`src/rtl/eda_regional_max_core_if.sv`:
```
// Bus bundle for the regional-max window engine: pixel writes,
// window requests, flag readback and completion status.
interface eda_regional_max_core_if #(
  parameter int ADDR_WIDTH  = 6,
  parameter int PIXEL_WIDTH = 8
);
   logic                   write_en;
   logic [ADDR_WIDTH-1:0]  wr_addr;
   logic [PIXEL_WIDTH-1:0] pixel_in;
   logic [ADDR_WIDTH-1:0]  center_addr;
   logic                   new_pixel;
   logic                   clear;
   logic [ADDR_WIDTH-1:0]  flag_addr;
   logic                   flag_out;
   logic                   busy;
   logic                   done;
   logic                   changed;

   modport master (
      output write_en, wr_addr, pixel_in,
      output center_addr, new_pixel, clear, flag_addr,
      input  flag_out, busy, done, changed
   );

   modport slave (
      input  write_en, wr_addr, pixel_in,
      input  center_addr, new_pixel, clear, flag_addr,
      output flag_out, busy, done, changed
   );
endinterface

```
`src/rtl/eda_regional_max_core.sv`:
```
// Regional-maximum window engine: one 3x3 window per request, 11 cycles.
// EDA_REGIONAL_MAX_CONN8_EN selects 8-connectivity (default 4-connectivity).
module eda_regional_max_core #(
  parameter int M            = 6,
  parameter int N            = 6,
  parameter int PIXEL_WIDTH  = 8,
  parameter int WINDOW_WIDTH = 9,
  parameter int I_WIDTH      = $clog2(M),
  parameter int J_WIDTH      = $clog2(N),
  parameter int ADDR_WIDTH   = I_WIDTH + J_WIDTH
) (
  input logic                    clk,
  input logic                    reset,
  eda_regional_max_core_if.slave bus
);

   localparam int CW = $clog2(WINDOW_WIDTH);
   localparam logic [CW-1:0] LAST = CW'(WINDOW_WIDTH - 1);
   localparam logic [I_WIDTH:0] MROWS = (I_WIDTH + 1)'(M);
   localparam logic [J_WIDTH:0] NCOLS = (J_WIDTH + 1)'(N);

   typedef enum logic [1:0] {
      IDLE,
      FETCH,
      UPDATE
   } state_e;

   state_e                 state_q;
   logic [I_WIDTH-1:0]     ci_q;
   logic [J_WIDTH-1:0]     cj_q;
   logic [CW-1:0]          cnt_q;
   logic                   kill_q;
   logic                   kill_d;
   logic                   busy_q;
   logic                   done_q;
   logic                   changed_q;

   logic [PIXEL_WIDTH-1:0] pix_q [M][N];
   logic                   flg_q [M][N];

   logic [I_WIDTH-1:0]     wr_i;
   logic [J_WIDTH-1:0]     wr_j;
   logic                   wr_ok;
   logic [I_WIDTH-1:0]     ca_i;
   logic [J_WIDTH-1:0]     ca_j;
   logic                   ca_ok;
   logic [I_WIDTH-1:0]     fl_i;
   logic [J_WIDTH-1:0]     fl_j;
   logic                   fl_ok;

   assign wr_i  = bus.wr_addr[ADDR_WIDTH-1:J_WIDTH];
   assign wr_j  = bus.wr_addr[J_WIDTH-1:0];
   assign wr_ok = bus.write_en && !busy_q
                  && ({1'b0, wr_i} < MROWS)
                  && ({1'b0, wr_j} < NCOLS);

   assign ca_i  = bus.center_addr[ADDR_WIDTH-1:J_WIDTH];
   assign ca_j  = bus.center_addr[J_WIDTH-1:0];
   assign ca_ok = ({1'b0, ca_i} < MROWS)
                  && ({1'b0, ca_j} < NCOLS);

   assign fl_i  = bus.flag_addr[ADDR_WIDTH-1:J_WIDTH];
   assign fl_j  = bus.flag_addr[J_WIDTH-1:0];
   assign fl_ok = ({1'b0, fl_i} < MROWS)
                  && ({1'b0, fl_j} < NCOLS);

   assign bus.flag_out = fl_ok ? flg_q[fl_i][fl_j] : 1'b0;
   assign bus.busy     = busy_q;
   assign bus.done     = done_q;
   assign bus.changed  = changed_q;

   // Window offset as (dr, dc) in 0..2, i.e. offset + 1.
   logic [1:0]   dr;
   logic [1:0]   dc;
   logic [3:0]   idx;

   assign idx = 4'(cnt_q);

   always_comb begin
      dr = 2'd1;
      dc = 2'd1;
      unique case (idx)
         4'd0:    begin dr = 2'd0; dc = 2'd0; end
         4'd1:    begin dr = 2'd0; dc = 2'd1; end
         4'd2:    begin dr = 2'd0; dc = 2'd2; end
         4'd3:    begin dr = 2'd1; dc = 2'd0; end
         4'd4:    begin dr = 2'd1; dc = 2'd1; end
         4'd5:    begin dr = 2'd1; dc = 2'd2; end
         4'd6:    begin dr = 2'd2; dc = 2'd0; end
         4'd7:    begin dr = 2'd2; dc = 2'd1; end
         4'd8:    begin dr = 2'd2; dc = 2'd2; end
         default: begin dr = 2'd1; dc = 2'd1; end
      endcase
   end

   logic [I_WIDTH:0]       sr;
   logic [J_WIDTH:0]       sc;
   logic [I_WIDTH-1:0]     nr;
   logic [J_WIDTH-1:0]     nc;
   logic                   row_ok;
   logic                   col_ok;
   logic                   is_ctr;
   logic                   is_diag;
   logic                   nb_valid;
   logic [PIXEL_WIDTH-1:0] pc;
   logic [PIXEL_WIDTH-1:0] pq;
   logic                   fq;
   logic                   kill_now;

   // sr/sc are the neighbour coordinate plus one, so -1 maps to 0.
   assign sr     = {1'b0, ci_q} + (I_WIDTH + 1)'(dr);
   assign sc     = {1'b0, cj_q} + (J_WIDTH + 1)'(dc);
   assign row_ok = (sr != '0) && (sr <= MROWS);
   assign col_ok = (sc != '0) && (sc <= NCOLS);
   assign nr     = sr[I_WIDTH-1:0] - I_WIDTH'(1);
   assign nc     = sc[J_WIDTH-1:0] - J_WIDTH'(1);

   assign is_ctr  = (dr == 2'd1) && (dc == 2'd1);
   assign is_diag = (dr != 2'd1) && (dc != 2'd1);

`ifdef EDA_REGIONAL_MAX_CONN8_EN
   assign nb_valid = row_ok && col_ok && !is_ctr;
`else
   assign nb_valid = row_ok && col_ok && !is_ctr && !is_diag;
`endif

   assign pc = pix_q[ci_q][cj_q];
   assign pq = nb_valid ? pix_q[nr][nc] : '0;
   assign fq = nb_valid ? flg_q[nr][nc] : 1'b1;

   assign kill_now = nb_valid
                     && ((pq > pc) || ((pq == pc) && !fq));
   assign kill_d   = kill_q | kill_now;

   always_ff @(posedge clk) begin
      if (reset) begin
         for (int r = 0; r < M; r++)
            for (int c = 0; c < N; c++)
               pix_q[r][c] <= '0;
      end else if (wr_ok) begin
         pix_q[wr_i][wr_j] <= bus.pixel_in;
      end
   end

   always_ff @(posedge clk) begin
      if (reset) begin
         state_q   <= IDLE;
         ci_q      <= '0;
         cj_q      <= '0;
         cnt_q     <= '0;
         kill_q    <= 1'b0;
         busy_q    <= 1'b0;
         done_q    <= 1'b0;
         changed_q <= 1'b0;
         for (int r = 0; r < M; r++)
            for (int c = 0; c < N; c++)
               flg_q[r][c] <= 1'b1;
      end else begin
         done_q    <= 1'b0;
         changed_q <= 1'b0;
         if (bus.clear) begin
            state_q <= IDLE;
            cnt_q   <= '0;
            kill_q  <= 1'b0;
            busy_q  <= 1'b0;
            for (int r = 0; r < M; r++)
               for (int c = 0; c < N; c++)
                  flg_q[r][c] <= 1'b1;
         end else begin
            unique case (state_q)
               IDLE: begin
                  if (bus.new_pixel && ca_ok) begin
                     ci_q    <= ca_i;
                     cj_q    <= ca_j;
                     cnt_q   <= '0;
                     kill_q  <= 1'b0;
                     busy_q  <= 1'b1;
                     state_q <= FETCH;
                  end
               end
               FETCH: begin
                  kill_q <= kill_d;
                  cnt_q  <= cnt_q + CW'(1);
                  if (cnt_q == LAST)
                     state_q <= UPDATE;
               end
               UPDATE: begin
                  if (kill_q && flg_q[ci_q][cj_q]) begin
                     flg_q[ci_q][cj_q] <= 1'b0;
                     changed_q         <= 1'b1;
                  end
                  done_q  <= 1'b1;
                  busy_q  <= 1'b0;
                  state_q <= IDLE;
               end
               default: begin
                  state_q <= IDLE;
                  busy_q  <= 1'b0;
               end
            endcase
         end
      end
   end

endmodule

```
`src/flat_wrapper.sv`:
```
// flat-port wrapper written by rule: the top's interface ports become plain ports
module eda_regional_max_core_flat 
#(
  parameter int M            = 6,
  parameter int N            = 6,
  parameter int PIXEL_WIDTH  = 8,
  parameter int WINDOW_WIDTH = 9,
  parameter int I_WIDTH      = $clog2(M),
  parameter int J_WIDTH      = $clog2(N),
  parameter int ADDR_WIDTH   = I_WIDTH + J_WIDTH
)
  (clk, reset, bus_write_en, bus_wr_addr, bus_pixel_in, bus_center_addr, bus_new_pixel, bus_clear, bus_flag_addr, bus_flag_out, bus_busy, bus_done, bus_changed);
  eda_regional_max_core_if #(.ADDR_WIDTH(ADDR_WIDTH), .PIXEL_WIDTH(PIXEL_WIDTH)) bus_i ();
  input logic clk;
  input logic reset;
  input wire logic [$bits(bus_i.write_en)-1:0] bus_write_en;
  input wire logic [$bits(bus_i.wr_addr)-1:0] bus_wr_addr;
  input wire logic [$bits(bus_i.pixel_in)-1:0] bus_pixel_in;
  input wire logic [$bits(bus_i.center_addr)-1:0] bus_center_addr;
  input wire logic [$bits(bus_i.new_pixel)-1:0] bus_new_pixel;
  input wire logic [$bits(bus_i.clear)-1:0] bus_clear;
  input wire logic [$bits(bus_i.flag_addr)-1:0] bus_flag_addr;
  output wire logic [$bits(bus_i.flag_out)-1:0] bus_flag_out;
  output wire logic [$bits(bus_i.busy)-1:0] bus_busy;
  output wire logic [$bits(bus_i.done)-1:0] bus_done;
  output wire logic [$bits(bus_i.changed)-1:0] bus_changed;
  assign bus_i.write_en = bus_write_en;
  assign bus_i.wr_addr = bus_wr_addr;
  assign bus_i.pixel_in = bus_pixel_in;
  assign bus_i.center_addr = bus_center_addr;
  assign bus_i.new_pixel = bus_new_pixel;
  assign bus_i.clear = bus_clear;
  assign bus_i.flag_addr = bus_flag_addr;
  assign bus_flag_out = bus_i.flag_out;
  assign bus_busy = bus_i.busy;
  assign bus_done = bus_i.done;
  assign bus_changed = bus_i.changed;
  eda_regional_max_core #(.M(M), .N(N), .PIXEL_WIDTH(PIXEL_WIDTH), .WINDOW_WIDTH(WINDOW_WIDTH), .I_WIDTH(I_WIDTH), .J_WIDTH(J_WIDTH), .ADDR_WIDTH(ADDR_WIDTH)) u_core (.clk(clk), .reset(reset), .bus(bus_i));
endmodule
```
`config.mk`:
```
export PLATFORM = asap7
export DESIGN_NAME = eda_regional_max_core_flat
export DESIGN_NICKNAME = d
export VERILOG_FILES = /design/src/rtl/eda_regional_max_core_if.sv /design/src/rtl/eda_regional_max_core.sv /design/src/flat_wrapper.sv
export SDC_FILE = /design/constraint.sdc
export NUM_CORES = 1
export LEC_CHECK = 0
export BUFFER_PORTS_ARGS = -buffer_cell BUFx2_ASAP7_75t_R
export CAP_MARGIN = 20
export CORE_MARGIN = 0.5
export CORE_UTILIZATION = 35
export CORNER = WC
export CTS_CLUSTER_DIAMETER = 15
export DETAILED_ROUTE_END_ITERATION = 16
export GPL_ROUTABILITY_DRIVEN = 0
export MAX_ROUTING_LAYER = M5
export PLACE_DENSITY = 0.51
export SLEW_MARGIN = 10
export SYNTH_ARGS = -nofsm -noshare
export SYNTH_HDL_FRONTEND = slang
export SYNTH_SLANG_ARGS = --single-unit
```
`constraint.sdc`:
```
# times in ps, capacitances in fF
create_clock -name clk -period 2300 [get_ports clk]
set_clock_uncertainty 15 [all_clocks]
set_input_delay 0 -clock clk [delete_from_list [all_inputs] [get_ports clk]]
set_output_delay 0 -clock clk [all_outputs]
set_load 0.5 [all_outputs]
```
`asap7_excerpts/config.mk`:
```
# From asap7/config.mk (excerpt)
# The design's config.mk overrides what is set with ?=.
export DONT_USE_CELLS          = *x1p*_ASAP7* *xp*_ASAP7*
export DONT_USE_CELLS          += SDF* ICG*
export PLACE_DENSITY ?= 0.60
export MIN_ROUTING_LAYER       ?= M2
export MIN_CLK_ROUTING_LAYER   ?= M4
export MAX_ROUTING_LAYER       ?= M7
```
`asap7_excerpts/tech.lef`:
```
# From asap7/lef/asap7_tech_1x_201209.lef (excerpt)
LAYER M2
  TYPE ROUTING ;
  DIRECTION HORIZONTAL ;
  WIDTH 0.018 ;
  PITCH 0.045 0.036 ;
END M2
LAYER M3
  TYPE ROUTING ;
  DIRECTION VERTICAL ;
  PITCH 0.036 ;
  WIDTH 0.018 ;
END M3
LAYER M4
  TYPE ROUTING ;
  DIRECTION HORIZONTAL ;
  PITCH 0.048 ;
  WIDTH 0.024 ;
END M4
LAYER M5
  TYPE ROUTING ;
  DIRECTION VERTICAL ;
  PITCH 0.048 ;
  WIDTH 0.024 ;
END M5
LAYER M6
  TYPE ROUTING ;
  DIRECTION HORIZONTAL ;
  PITCH 0.064 ;
  WIDTH 0.032 ;
END M6
LAYER M7
  TYPE ROUTING ;
  DIRECTION VERTICAL ;
  PITCH 0.064 ;
  WIDTH 0.032 ;
  TYPE ROUTING ;
  DIRECTION VERTICAL ;
END M7
# From asap7/lef/asap7sc7p5t_28_R_1x_220121a.lef (excerpt)
SITE asap7sc7p5t
  CLASS CORE ;
  SIZE 0.054 BY 0.270 ;
END asap7sc7p5t
```
`asap7_excerpts/setRC.tcl`:
```
# From asap7/setRC.tcl (excerpt)
# kohm/um and fF/um, for estimates until the routed wires are extracted.
set_layer_rc -layer M2 -resistance 4.62311E-02 -capacitance 1.84542E-01
set_layer_rc -layer M3 -resistance 3.63251E-02 -capacitance 1.53955E-01
set_layer_rc -layer M4 -resistance 2.03083E-02 -capacitance 1.89434E-01
set_layer_rc -layer M5 -resistance 1.93005E-02 -capacitance 1.71593E-01
set_layer_rc -layer M6 -resistance 1.18619E-02 -capacitance 1.76146E-01
set_layer_rc -layer M7 -resistance 1.25311E-02 -capacitance 1.47030E-01
set_wire_rc -signal -resistance 3.23151E-02 -capacitance 1.73323E-01
set_wire_rc -clock -resistance 5.13971E-02 -capacitance 1.44549E-01
```
`asap7_excerpts/cells.lib`:
```
/* Excerpt of the cell library that the flow read, with its values unchanged. It holds, for a
   selection of cell families, the type with the most total area after synthesis of run 1. It also
   covers part of the worst setup path after synthesis of run 1. Delay tables are given for some
   arcs of that path, cut to the rows and columns near its slews and loads. Where several tables fit
   an arc's edges, the slowest sets its delay; tables that set no delay on this path are left out.
   Further tables are examples, with their first few index points only. All files have the units and
   conditions of the first. Everything else is left out. */
/* asap7/lib/NLDM/asap7sc7p5t_AO_RVT_SS_nldm_211120.lib.gz */
library (asap7sc7p5t_AO_RVT_SS_nldm_211120) {
  delay_model : table_lookup;
  capacitive_load_unit (1,ff);
  leakage_power_unit : "1pW";
  time_unit : "1ps";
  voltage_unit : "1V";
  nom_temperature : 100;
  nom_voltage : 0.63;
  operating_conditions (PVT_0P63V_100C) {
    process : 1;
    temperature : 100;
    voltage : 0.63;
  }
  lu_table_template (delay_template_7x7_x1) {
    variable_1 : input_net_transition;
    variable_2 : total_output_net_capacitance;
  }
  cell (AO21x1_ASAP7_75t_R) {
    area : 0.08748;
    leakage_power () {
      value : 1595.57;
    }
    pin (Y) {
      direction : output;
      function : "(A1 * A2) + (B)";
    }
    pin (A1) {
      direction : input;
      capacitance : 0.514506;
      rise_capacitance : 0.514506;
      fall_capacitance : 0.50706;
    }
    pin (A2) {
      direction : input;
      capacitance : 0.528252;
      rise_capacitance : 0.528014;
      fall_capacitance : 0.528252;
    }
    pin (B) {
      direction : input;
      capacitance : 0.529141;
      rise_capacitance : 0.525341;
      fall_capacitance : 0.529141;
    }
  }
  cell (AO32x1_ASAP7_75t_R) {
    area : 0.11664;
    pin (Y) {
      direction : output;
      function : "(A1 * A2 * A3) + (B1 * B2)";
      timing () {
        related_pin : "A2";
        timing_sense : positive_unate;
        timing_type : combinational;
        when : "(A1 * A3 * B1 * !B2)";
        cell_fall (delay_template_7x7_x1) {
          index_1 ("10, 20, 40");
          index_2 ("0.72, 1.44");
          values ( \
            "43.2386, 48.4851", \
            "45.7238, 50.9727", \
            "50.6026, 55.8392" \
          );
        }
      }
    }
    pin (A1) {
      direction : input;
      capacitance : 0.466978;
      rise_capacitance : 0.464106;
      fall_capacitance : 0.466978;
    }
    pin (A2) {
      direction : input;
      capacitance : 0.382854;
      rise_capacitance : 0.382854;
      fall_capacitance : 0.380172;
    }
    pin (A3) {
      direction : input;
      capacitance : 0.431154;
      rise_capacitance : 0.431154;
      fall_capacitance : 0.427334;
    }
    pin (B1) {
      direction : input;
      capacitance : 0.415392;
      rise_capacitance : 0.415392;
      fall_capacitance : 0.415157;
    }
    pin (B2) {
      direction : input;
      capacitance : 0.373094;
      rise_capacitance : 0.373094;
      fall_capacitance : 0.368904;
    }
  }
}
/* asap7/lib/NLDM/asap7sc7p5t_INVBUF_RVT_SS_nldm_220122.lib.gz */
library (asap7sc7p5t_INVBUF_RVT_SS_nldm_211120) {
  lu_table_template (delay_template_7x7_x1) {
    variable_1 : input_net_transition;
    variable_2 : total_output_net_capacitance;
  }
  cell (BUFx2_ASAP7_75t_R) {
    area : 0.0729;
    leakage_power () {
      value : 1885.9;
    }
    pin (Y) {
      direction : output;
      function : "A";
      timing () {
        related_pin : "A";
        timing_sense : positive_unate;
        timing_type : combinational;
        cell_fall (delay_template_7x7_x1) {
          index_1 ("10, 20, 40, 80");
          index_2 ("2.88, 5.76");
          values ( \
            "33.9744, 41.8852", \
            "37.607, 45.5072", \
            "44.6455, 52.5143", \
            "56.051, 64.2226" \
          );
        }
      }
    }
    pin (A) {
      direction : input;
      capacitance : 0.5065;
      rise_capacitance : 0.5065;
      fall_capacitance : 0.506375;
    }
  }
}
/* asap7/lib/NLDM/asap7sc7p5t_OA_RVT_SS_nldm_211120.lib.gz */
library (asap7sc7p5t_OA_RVT_SS_nldm_211120) {
  lu_table_template (delay_template_7x7_x1) {
    variable_1 : input_net_transition;
    variable_2 : total_output_net_capacitance;
  }
  power_lut_template (power_template_7x7_x1) {
    variable_1 : input_transition_time;
    variable_2 : total_output_net_capacitance;
  }
  cell (OA211x2_ASAP7_75t_R) {
    area : 0.11664;
    pin (Y) {
      direction : output;
      function : "(A1 * B * C) + (A2 * B * C)";
      timing () {
        related_pin : "B";
        timing_sense : positive_unate;
        timing_type : combinational;
        when : "(A1 * A2 * C)";
        cell_fall (delay_template_7x7_x1) {
          index_1 ("5, 10, 20");
          index_2 ("1.44, 2.88");
          values ( \
            "52.6754, 58.8834", \
            "54.3689, 60.5942", \
            "57.5715, 63.7942" \
          );
        }
      }
    }
    pin (A1) {
      direction : input;
      capacitance : 0.452518;
      rise_capacitance : 0.450054;
      fall_capacitance : 0.452518;
    }
    pin (A2) {
      direction : input;
      capacitance : 0.481403;
      rise_capacitance : 0.481403;
      fall_capacitance : 0.480953;
    }
    pin (B) {
      direction : input;
      capacitance : 0.364942;
      rise_capacitance : 0.364942;
      fall_capacitance : 0.359935;
    }
    pin (C) {
      direction : input;
      capacitance : 0.375156;
      rise_capacitance : 0.375156;
      fall_capacitance : 0.368269;
    }
  }
  cell (OAI21x1_ASAP7_75t_R) {
    area : 0.11664;
    leakage_power () {
      value : 1909.21;
    }
    pin (Y) {
      direction : output;
      function : "(!A1 * !A2) + (!B)";
      internal_power () {
        related_pin : "B";
        when : "(!A1 * A2)";
        rise_power (power_template_7x7_x1) {
          index_1 ("5, 10, 20");
          index_2 ("0.72, 1.44");
          values ( \
            "0.260313, 0.26357", \
            "0.255686, 0.258936", \
            "0.249446, 0.253824" \
          );
        }
      }
    }
    pin (A1) {
      direction : input;
      capacitance : 1.02824;
      rise_capacitance : 1.02824;
      fall_capacitance : 1.01848;
    }
    pin (A2) {
      direction : input;
      capacitance : 0.874367;
      rise_capacitance : 0.874367;
      fall_capacitance : 0.872499;
    }
    pin (B) {
      direction : input;
      capacitance : 1.16756;
      rise_capacitance : 1.16664;
      fall_capacitance : 1.16756;
    }
  }
}
/* asap7/lib/NLDM/asap7sc7p5t_SEQ_RVT_SS_nldm_220123.lib */
library (asap7sc7p5t_SEQ_RVT_SS_nldm_220123) {
  power_lut_template (passive_power_template_7x1) {
    variable_1 : input_transition_time;
  }
  cell (DFFHQNx1_ASAP7_75t_R) {
    area : 0.2916;
    leakage_power () {
      value : 3148.24;
    }
    pin (QN) {
      direction : output;
      function : "IQN";
    }
    pin (CLK) {
      direction : input;
      capacitance : 0.446638;
      rise_capacitance : 0.446567;
      fall_capacitance : 0.446638;
      internal_power () {
        when : "(!D * !QN)";
        fall_power (passive_power_template_7x1) {
          index_1 ("5, 10");
          values ( \
            "0.451302, 0.449199" \
          );
        }
      }
    }
    pin (D) {
      direction : input;
      capacitance : 0.524726;
      rise_capacitance : 0.524726;
      fall_capacitance : 0.518657;
    }
    ff (IQN,IQNN) {
      clocked_on : "CLK";
      next_state : "!D";
    }
  }
}
/* asap7/lib/NLDM/asap7sc7p5t_SIMPLE_RVT_SS_nldm_211120.lib.gz */
library (asap7sc7p5t_SIMPLE_RVT_SS_nldm_211120) {
  lu_table_template (delay_template_7x7_x1) {
    variable_1 : input_net_transition;
    variable_2 : total_output_net_capacitance;
  }
  cell (AND2x2_ASAP7_75t_R) {
    area : 0.08748;
    pin (Y) {
      direction : output;
      function : "(A * B)";
      timing () {
        related_pin : "A";
        timing_sense : positive_unate;
        timing_type : combinational;
        cell_fall (delay_template_7x7_x1) {
          index_1 ("40, 80");
          index_2 ("2.88, 5.76");
          values ( \
            "47.0452, 55.0957", \
            "59.4088, 67.629" \
          );
        }
      }
    }
    pin (A) {
      direction : input;
      capacitance : 0.447496;
      rise_capacitance : 0.447496;
      fall_capacitance : 0.437154;
    }
    pin (B) {
      direction : input;
      capacitance : 0.490388;
      rise_capacitance : 0.489888;
      fall_capacitance : 0.490388;
    }
  }
  cell (MAJx2_ASAP7_75t_R) {
    area : 0.13122;
    pin (Y) {
      direction : output;
      function : "(A * B) + (A * C) + (B * C)";
      timing () {
        related_pin : "B";
        timing_sense : positive_unate;
        timing_type : combinational;
        when : "(A * !C)";
        cell_fall (delay_template_7x7_x1) {
          index_1 ("20, 40");
          index_2 ("1.44, 2.88");
          values ( \
            "47.5183, 52.9743", \
            "53.4708, 59.0112" \
          );
        }
      }
    }
    pin (A) {
      direction : input;
      capacitance : 0.55588;
      rise_capacitance : 0.555594;
      fall_capacitance : 0.55588;
    }
    pin (B) {
      direction : input;
      capacitance : 1.04623;
      rise_capacitance : 1.03783;
      fall_capacitance : 1.04623;
    }
    pin (C) {
      direction : input;
      capacitance : 0.882621;
      rise_capacitance : 0.882621;
      fall_capacitance : 0.880914;
    }
  }
  cell (NAND2x1_ASAP7_75t_R) {
    area : 0.08748;
    leakage_power () {
      value : 1019.9;
    }
    pin (Y) {
      direction : output;
      function : "(!A) + (!B)";
    }
    pin (A) {
      direction : input;
      capacitance : 0.924899;
      rise_capacitance : 0.924899;
      fall_capacitance : 0.89242;
    }
    pin (B) {
      direction : input;
      capacitance : 0.924444;
      rise_capacitance : 0.924352;
      fall_capacitance : 0.924444;
    }
  }
  cell (OR2x2_ASAP7_75t_R) {
    area : 0.08748;
    pin (Y) {
      direction : output;
      function : "(A) + (B)";
      timing () {
        related_pin : "A";
        timing_sense : positive_unate;
        timing_type : combinational;
        cell_fall (delay_template_7x7_x1) {
          index_1 ("20, 40");
          index_2 ("1.44, 2.88, 5.76");
          values ( \
            "39.4118, 44.6492, 53.2617", \
            "44.2834, 49.4875, 58.1488" \
          );
        }
      }
    }
    pin (A) {
      direction : input;
      capacitance : 0.473034;
      rise_capacitance : 0.464643;
      fall_capacitance : 0.473034;
    }
    pin (B) {
      direction : input;
      capacitance : 0.486821;
      rise_capacitance : 0.486821;
      fall_capacitance : 0.485815;
    }
  }
}
```
==> Use of the excerpt's cells after synthesis of run 1 <==
{ "synth_cell_usage": {"columns": ["lib_cell", "n", "area_um2"], "rows": [
  ["DFFHQNx1", 347, 101.185],
  ["OAI21x1", 327, 38.141],
  ["OA211x2", 221, 25.777],
  ["NAND2x1", 224, 19.596],
  ["BUFx2", 264, 19.246],
  ["AO21x1", 175, 15.309],
  ["AND2x2", 145, 12.685],
  ["OR2x2", 43, 3.762],
  ["AO32x1", 13, 1.516],
  ["MAJx2", 1, 0.131],
  ["types not in the excerpt (29)", 888, 85.964],
  ["all cells", 2648, 323.312]
]} }

==> Cell delays on the worst setup path before layout of run 1 <==
OpenSTA, ideal clock, no wires.
{ "synth_path_start": {"kind": "register -> register", "launch_clock_arrival_ps": 0.0} }
{ "synth_path_arcs": {"columns": ["lib_cell", "arc", "edges", "in_slew_ps", "fanout", "load_fF", "arc_delay_ps", "out_arrival_ps"], "rows": [
  ["DFFHQNx1", "CLK->QN", "rise->fall", 0.0, 4, 2.83, 88.1, 88.1],
  ["BUFx2", "A->Y", "fall->fall", 54.5, 10, 5.65, 56.5, 144.5],
  ["BUFx2", "A->Y", "fall->fall", 35.8, 10, 5.52, 50.4, 194.9],
  ["OR2x2", "A->Y", "fall->fall", 34.5, 1, 1.40, 42.8, 237.7],
  ["FAx1", "CI->CON", "fall->rise", 18.4, 3, 1.92, 47.3, 285.0],
  ["FAx1", "CON->SN", "rise->fall", 90.8, 2, 1.38, 41.6, 326.6],
  ["AND2x2", "A->Y", "fall->fall", 62.3, 10, 5.36, 61.0, 387.6],
  ["OR2x2", "A->Y", "fall->fall", 35.1, 4, 1.68, 44.0, 431.5],
  ["BUFx2", "A->Y", "fall->fall", 19.0, 10, 4.48, 41.6, 473.2],
  ["OR3x1", "A->Y", "fall->fall", 29.4, 1, 0.36, 43.1, 516.3],
  ["OA211x2", "B->Y", "fall->fall", 15.3, 1, 0.48, 51.9, 568.2],
  ["OA211x2", "A2->Y", "fall->fall", 19.6, 1, 0.53, 48.5, 616.7],
  ["AO21x1", "A2->Y", "fall->fall", 19.8, 2, 1.82, 39.3, 656.0],
  ["MAJx2", "B->Y", "fall->fall", 25.7, 1, 0.53, 45.8, 701.7],
  ["AO21x1", "A2->Y", "fall->fall", 14.6, 1, 0.38, 29.0, 730.7],
  ["AO32x1", "A2->Y", "fall->fall", 12.1, 1, 0.37, 41.2, 771.9],
  ["AO32x1", "B2->Y", "fall->fall", 15.3, 1, 0.59, 44.9, 816.8],
  ["BUFx3", "A->Y", "fall->fall", 17.4, 1, 0.52, 27.0, 843.7]
]} }
{ "synth_capture": {"arrival_ps": 843.7, "t_required_ps": 2276.8, "slack_ps": 1433.0} }

==> results.cfg, run 1 <==
[setup_path]
path_cells = INVx1 > FAx1 > BUFx2 > INVx1 > NAND2x2 > NAND2x1 > BUFx4f > OA211x2 > OR4x1 > OA211x2 > OR3x1 > AND4x1 > NAND3x1 > OA31x2 > AO32x1
crit_path_start_kind = register
path_class = register to register
cp_max_fo = 22
slowest_stage = DFFHQNx1
cp_num_cells = 15
cp.arrival_ps = 1221
required_ps = 2398
max_stage_delay_ps = 112
cp-end-kind = register
crit_buf_inv = 4
crit_family = simple AND/OR/NAND/NOR gates
reg2regPathDepth = 15

[logic_synthesis]
synth_top_area_share_pct = 31.3
ys_ff_latch = 347
syn-num-nets = 2681
syn_area_per_cell_um2 = 0.122
yosys_most_used_dff = DFFHQNx1
async_reset_ff_share_pct = 0
yosysSeqAreaShare_pct = 31.3
yosys.cell_count.top_type = DFFHQNx1
yosys-top-cells-area = DFFHQNx1 31%, OAI21x1 12%, OA21x2 10%
netlist_area_um2 = 323
yosysUniqueCellTypes = 39
syn_inst = 2648
synth_common_cells = 347 x DFFHQNx1, 327 x OAI21x1, 321 x OA21x2
synth_top_area_cell = DFFHQNx1
ys_warn_count = 3

[detailed_routing]
ant_nets = 0
first_iter_violations = 633
dr_wl_m3_mm = 4.75
first_pass_iters = 4
vias = 25200
drc = 0
wire_per_inst_um = 3.48
viasPerCell = 8.84
wl_m2_mm = 4.05
dr_wl_m4_um = 983
wl_mm = 9.94

[clocking]
cts_made_buffers = 23
clk_path_buf_depth = 3
cts_sinks = 347
cts_tree = done
clock_latency_ps = 140
clk_pin_slew_ps = 24
postCtsSetupBuffers = 0
h-tree-depth = 1
cts-root-buf = BUFx8

[floorplan]
die_h_um = 31.4
io_pins = 35
start_util_pct = 35.2
coreArea_um2 = 918
die_width_um = 31.4
die-area_um2 = 986
row_count = 112

[job]
max_cap_viol_count = 0

[global_routing]
grt_max_degree = 81
grt.overflow.total = 0
grtUsageTotal_pct = 15.1
grt_pass1_wl_mm = 14.0
grt_pass1_vias = 21200

[place]
hpwl_mm = 7.03
io_buffers = 34

[final_layout]
area_growth_pct = 3.52
nets = 2589
n_fill_cell = 4377
drive_gt1_share_pct = 38.1
n_antenna_cell = 0

[sta]
final.min_clock_period_ps = 1123
rsz0062_at_grt = no
slew_violations = 0
totalNegativeSetupSlack_ps = 0
worstMarginPinSlew_ps = 275
maxSlewHeadroom_pct = 14.0
fin_crit_sh_pct = 48.8
timing.fmax_mhz = 891
hold_viol_final = 0
setup_viol = 0

[power_and_ir_drop]
ir_drop_uv = 462
powerDensity_nw_per_um2 = 999
p_total_mw = 0.334
cellLeakagePower_nw = 5050

[min_path]
min_path_cells = 5
min_path_type = input port to register

[outcome]
status = complete, no violations
## registers in the layout (all words and copies together), names as in the netlist, named ones only
name,flops
u_core.kill_q,1
u_core.cj_q,3
u_core.dc,2
u_core.bus.changed,1
u_core.state_q,2
u_core.bus.done,1
u_core.flg_q,36
u_core.bus.busy,1
u_core.ci_q,3
u_core.pix_q,288
u_core.cnt_q,4
u_core.dr,2
## cell families after synthesis
| group | count (synthesis) | synth area share, % |
|---|---|---|
| flip-flops | 347 | 31.3 |
| AND/OR/NAND/NOR | 620 | 17.2 |
| AO/OA/AOI/OAI | 1198 | 41.7 |
| buffers and inverters | 464 | 8.87 |
| adder cells (fa/ha/maj) | 3 | 0.167 |
| XOR/XNOR | 16 | 0.798 |
## cell usage in the layout (no fill, tap or decap), drive strengths merged, types with 13 or more instances in the layout
cell / n
OA33: 14
AO221: 38
AND3: 45
OAI21: 327
NOR2: 39
OR4: 24
OR2: 43
INV: 195
NAND2: 225
AOI21: 13
AO32: 13
AND4: 19
OA211: 221
AO21: 175
OAI22: 14
OA21: 321
AND2: 145
AOI22: 42
DFFHQN: 347
BUF: 192
OR3: 70
## per-layer routing
layer	vias up	track usage, %	part of all wire (%)
M4	92	3.32	9.9
M7	-	-	0
M5	0	1.39	1.6
M6	0	-	0
M2	14400	28.7	41
M1	9168	-	-
M3	1524	23.2	48
## final timing paths
path,slack (ps),startpoint,end
hold / removal,7,bus_pixel_in[3],u_core.pix_q[3][27]
setup / recovery,1177,u_core.ci_q[1],u_core.kill_q
setup reg to reg,1177,u_core.ci_q[1],u_core.kill_q
hold reg to reg,62,u_core.flg_q[1][1],u_core.flg_q[1][1]
## tightest hold or removal path, delay by kind of cell
kind | cells | cell delay [ps]
AO/OA/AOI/OAI | 1 | 47
buffers and inverters | 4 | 132
## cell type report
class	count	area, µm²	share of cell area (%)
clock buffer	32	9.40	2.81
clock inverter	9	1.09	0.327
inverter	187	8.24	2.46
multi-input combinational	1837	193	57.8
sequential	347	101	30.2
tap	281	8.19	2.45
timing repair buffer	160	13.1	3.91
## per-stage QoR
step	instance area (µm²)	hold slack (ps)	cells	setup WS, ps	util [%]
2_1_floorplan	323	12.9	2648	1433	-
3_3_place_gp	317	44.6	2728	1196	34.6
3_5_place_dp	317	44.4	2728	1180	34.6
4_1_cts	333	0.201	2844	1174	36.3
5_1_grt	335	5.79	2853	1157	36.5
6_report	335	7.34	2853	1177	36.5
## where the power goes
group	switching, mW	total, mW	internal (mW)
logic	0.0348	0.0640	0.0253
clock network	0.0553	0.126	0.0702
registers	0.00173	0.145	0.142
total	0.0918	0.334	0.238
## what timing repair did
action	in CTS	in global routing
setup endpoints to repair	0	0
hold buffers	75	0
endpoints found under the hold margin	235	0
Note: power is estimated with default switching activity, not from simulation.
==> run 2: changes to the inputs <==
- clock period: 2300 -> 1110 ps (I/O delays scaled with it)
==> run 2 against run 1 <==
Compared with the run above:
- final cell count is 0.18% higher
- critical path depth shrank 1
- non-clock buffer count increased by 6
- sequential power is 110% higher
- combinational power rose by 100%
- via count grew 0.79%
- clock power grew 100%
- sequential cell count stayed put
- wire length rose by 0.98%
- register-to-register slack got worse by 1100 ps
- die area did not move
- worst hold slack worse by 3.0 ps
==> results.cfg, run 2 (synthesis gave the netlist of run 1 again) <==
[global_routing]
grt_max_degree = 74
grtUsageTotal_pct = 15.3
grt_pass1_wl_mm = 14.2
grt_pass1_vias = 21000
grt.overflow.total = 0

[detailed_routing]
wire_per_inst_um = 3.51
drc = 0
vias = 25400
ant_nets = 0
viasPerCell = 8.89
first_iter_violations = 646
first_pass_iters = 4
wl_mm = 10.0

[power_and_ir_drop]
cellLeakagePower_nw = 5050
powerDensity_nw_per_um2 = 2040
ir_drop_uv = 1070
p_total_mw = 0.684

[place]
hpwl_mm = 7.01
dpl.cell_count = 2741
io_buffers = 34

[final_layout]
top_regs = u_core.pix_q (288), u_core.flg_q (36), u_core.cnt_q (4)
largest_register = u_core.pix_q
layout_commonest_cell = DFFHQNx1
drive_gt1_share_pct = 38.3
n_antenna_cell = 0
final_cell_mix = 344 x DFFHQNx1, 327 x OAI21x1, 321 x OA21x2
fin_util_pct = 36.5
fin_cells = 2858
nets = 2595
area_growth_pct = 3.48
largest_register_ffs = 288

[setup_path]
crit_path_start_kind = register
required_ps = 1223
cp_max_fo = 24
reg2regPathDepth = 14
path_class = register to register
cp.arrival_ps = 1148
cp-end-kind = register
reg2reg_slack_ps = 75

[clocking]
hold_buffers = 73
clk_path_buf_depth = 3
cts_made_buffers = 23
cts-root-buf = BUFx8
cts_sinks = 347
clk_pin_slew_ps = 25
h-tree-depth = 1
cts_tree = done
postCtsSetupBuffers = 0
clock_latency_ps = 141

[floorplan]
row_count = 112
die-area_um2 = 986
die_h_um = 31.4
start_util_pct = 35.2
io_pins = 35
coreArea_um2 = 918
die_width_um = 31.4

[min_path]
min_path_cells = 4
min_path_type = input port to register

[outcome]
status = complete, no violations

[sta]
hold_viol_final = 0
fin_hold_ws_ps = 4.39
worstMarginPinSlew_ps = 293
rsz0062_at_grt = no
totalNegativeSetupSlack_ps = 0
maxSlewHeadroom_pct = 8.29
fin_crit_sh_pct = 93.2
final.min_clock_period_ps = 1035
slew_violations = 0
setup_viol = 0
timing.fmax_mhz = 966

[job]
max_cap_viol_count = 0
==> run 2: cell types whose count changed in the layout (fill, tap and decap cells not counted) <==
cell / change
BUFx2: +9
BUFx16f: -1
INVx5: -2
INVx8: +1
BUFx24: -1
BUFx6f: -1
INVx6: -1
BUFx10: +2
BUFx4f: -1
==> run 2: worst paths after layout <==
| kind | start | end |
|---|---|---|
| worst max-delay path | u_core.ci_q[1] | u_core.kill_q |
| worst min-delay path | bus_pixel_in[6] | u_core.pix_q[1][38] |
| worst max register to register | u_core.ci_q[1] | u_core.kill_q |
| worst min register to register | u_core.flg_q[0][5] | u_core.flg_q[0][5] |
==> run 2: through the flow <==
step | instance area, µm² | setup slack [ps]
after global routing | 335 | 57.4
after CTS | 334 | 103
after global placement | 318 | 133
after floorplan | 323 | 243
final | 335 | 75.1
after detailed placement | 318 | 114
==> run 2: cell type report <==
cell class	count	area [µm²]
clock inverters	7	0.919
flip-flops and latches	347	101
repair buffers	166	13.2
clock buffers	33	9.33
well taps	281	8.19
inverters	187	8.24
fillers	4395	583
multi-input cells	1837	193
==> run 2: critical path, cell delays in order (launching register included) <==
cell      delay (ps)
DFFHQNx1         111
INVx1             52
FAx1              97
INVx1             81
NAND2x2           93
BUFx2            106
AOI21x1           60
AND2x2            70
AO32x1            58
AO211x2           48
AO32x1            53
AO22x1            42
AO21x1            34
AO32x1            44
AO32x1            46
==> run 2: metal layers <==
layer	GRT usage, %	vias to the layer above	wire length (µm)
M3	23.5	1475	4780
M6	-	0	0
M7	-	-	0
M4	1.97	83	819
M1	-	9179	-
M5	1.28	0	157
M2	30.4	14700	4280
==> run 2: report_power, final <==
part | internal, mW | switching [mW] | total [mW]
combinational | 0.0521 | 0.0730 | 0.129
clock | 0.143 | 0.113 | 0.256
sequential | 0.295 | 0.00321 | 0.299
total | 0.490 | 0.189 | 0.684
==> run 3: changes to the inputs <==
- CORE_UTILIZATION: 35 -> 60
- PLACE_DENSITY: 0.51 -> 0.78
==> run 3 against run 2 <==
Compared with the run above:
- clock power decreased by 7.8%
- sequential share of layout area increased by 0.65 points
- final cell count decreased by 5.2%
- sequential cell count unchanged
- design area decreased by 2.1%
- register-to-register slack improved by 66 ps
- global-route usage increased by 7.1 points
- first-iteration DRC count increased by 16%
- fmax increased by 6.9%
- critical path depth unchanged
- worst hold slack got worse by 0.058 ps
==> results.cfg, run 3 (synthesis gave the netlist of run 1 again) <==
[power_and_ir_drop]
internal-power_mw = 0.477
p_sw_mw = 0.178
switching_share_pct = 27.0
seqPwrFrac_pct = 45.3
comb_power_share_pct = 18.9
cellLeakagePower_nw = 4980
ir_drop_uv = 963
powerDensity_nw_per_um2 = 2020
clkPwrFrac_pct = 35.7

[sta]
timing.fmax_mhz = 1030
worstMarginPinSlew_ps = 285
final.min_clock_period_ps = 969
fin_crit_sh_pct = 87.3
setup_viol = 0
rsz0062_at_grt = no
hold_viol_final = 0
maxSlewHeadroom_pct = 10.9
totalNegativeSetupSlack_ps = 0
slew_violations = 0

[global_routing]
grt_pass1_wl_mm = 12.7
use_m3_pct = 35.2
grtUsagem2_pct = 42.9
grtUsageTotal_pct = 22.4
gr-usage-m4_pct = 3.61
grt_max_degree = 82
grt.overflow.total = 0
grt_pass1_vias = 21500
grt.busiest_layer = M2

[setup_path]
slowest_stage = NAND2x1
cp_max_fo = 21
path_class = register to register
crit_family = simple AND/OR/NAND/NOR gates
crit_buf_inv = 3
path_cells = INVx1 > FAx1 > INVx1 > NAND2x2 > NAND2x1 > BUFx2 > AND3x1 > AND3x1 > AO211x2 > AO211x2 > NAND2x1 > OR4x1 > OA31x2 > AO32x1
max_stage_delay_ps = 131
cp-end-kind = register
cp.arrival_ps = 1071
crit_path_start_kind = register
required_ps = 1213

[detailed_routing]
vias = 25600
drc = 0
wire_per_inst_um = 3.18
first_pass_iters = 4
first_iter_violations = 751
ant_nets = 0
viasPerCell = 9.45
wl_mm = 8.61

[clocking]
clock_latency_ps = 131
cts_sinks = 347
cts-root-buf = BUFx8
cts_made_buffers = 21
clk_path_buf_depth = 3
h-tree-depth = 1
clk_pin_slew_ps = 25
cts_tree = done

[final_layout]
top_regs = u_core.pix_q (288), u_core.flg_q (36), u_core.cnt_q (4)
largest_register_ffs = 288
largest_register = u_core.pix_q
fin_util_pct = 61.6
drive_gt1_share_pct = 37.3
layout_commonest_cell = DFFHQNx1
final_cell_mix = 344 x DFFHQNx1, 327 x OAI21x1, 321 x OA21x2
n_antenna_cell = 0
n_fill_cell = 2722
area_growth_pct = 1.29
nets = 2559

[place]
hpwl_mm = 5.93
io_buffers = 34

[min_path]
min_path_type = input port to register

[floorplan]
row_count = 85
die-area_um2 = 586
die_h_um = 24.2
die_width_um = 24.2
start_util_pct = 60.8
io_pins = 35
coreArea_um2 = 532

[job]
max_cap_viol_count = 0

[outcome]
status = complete, no violations
run 3: per-layer routing:
layer	share of wire, %	wire length, µm	vias up
M1	-	-	9106
M2	34	2960	14000
M3	49	4210	2333
M4	15	1330	135
M5	1.3	115	0
M6	0	0	0
M7	0	0	-
run 3: area by class of cell:
type / count / area [µm²] / share of cell area, %
well taps: 170 / 4.96 / 1.51
multi-input cells: 1837 / 193 / 59.1
flip-flops and latches: 347 / 101 / 30.9
inverters: 187 / 8.22 / 2.51
clock buffers: 33 / 8.75 / 2.67
repair buffers: 132 / 10.5 / 3.22
clock inverters: 4 / 0.321 / 0.0979
run 3: what timing repair did:
action | CTS | global route
setup buffers | 0 | 0
hold buffers | 54 | 2
endpoints found under the hold margin | 298 | 2
run 3: power groups by stage:
stage / sequential (mW) / clock (mW) / combinational, mW
after floorplan: 0.307 / 0 / 0.105
after global routing: 0.299 / 0.244 / 0.127
final: 0.299 / 0.236 / 0.125
after detailed placement: 0.309 / 0 / 0.119
after CTS: 0.299 / 0.235 / 0.122
after global placement: 0.309 / 0 / 0.118
run 3: path summary, 6_finish.rpt:
check | depth (start not counted) | startpoint | endpoint | slack (ps)
min | 3 | bus_pixel_in[3] | u_core.pix_q[2][19] | 4
max | 14 | u_core.ci_q[1] | u_core.kill_q | 141
max reg2reg | 14 | u_core.ci_q[1] | u_core.kill_q | 141
min reg2reg | 1 | u_core.flg_q[0][0] | u_core.flg_q[0][0] | 64
run 3: worst register-to-register path, stage delays in order (launching register included):
cell and delay [ps]:
DFFHQNx1 114, INVx1 48, FAx1 106, INVx1 43, NAND2x2 53, NAND2x1 133
BUFx2 85, AND3x1 59, AND3x1 44, AO211x2 45, AO211x2 47, NAND2x1 16
OR4x1 64, OA31x2 39, AO32x1 45
run 3: metrics by stage:
stage,cells,area [µm²],total power [mW],hold WS (ps),setup slack [ps]
global route,2710,327,0.670,3.36,120
detailed placement,2613,314,0.428,42.6,175
floorplan,2648,323,0.412,12.9,243
CTS,2704,327,0.656,0.225,168
finish,2710,327,0.660,4.33,141
global placement,2613,314,0.427,42.2,195
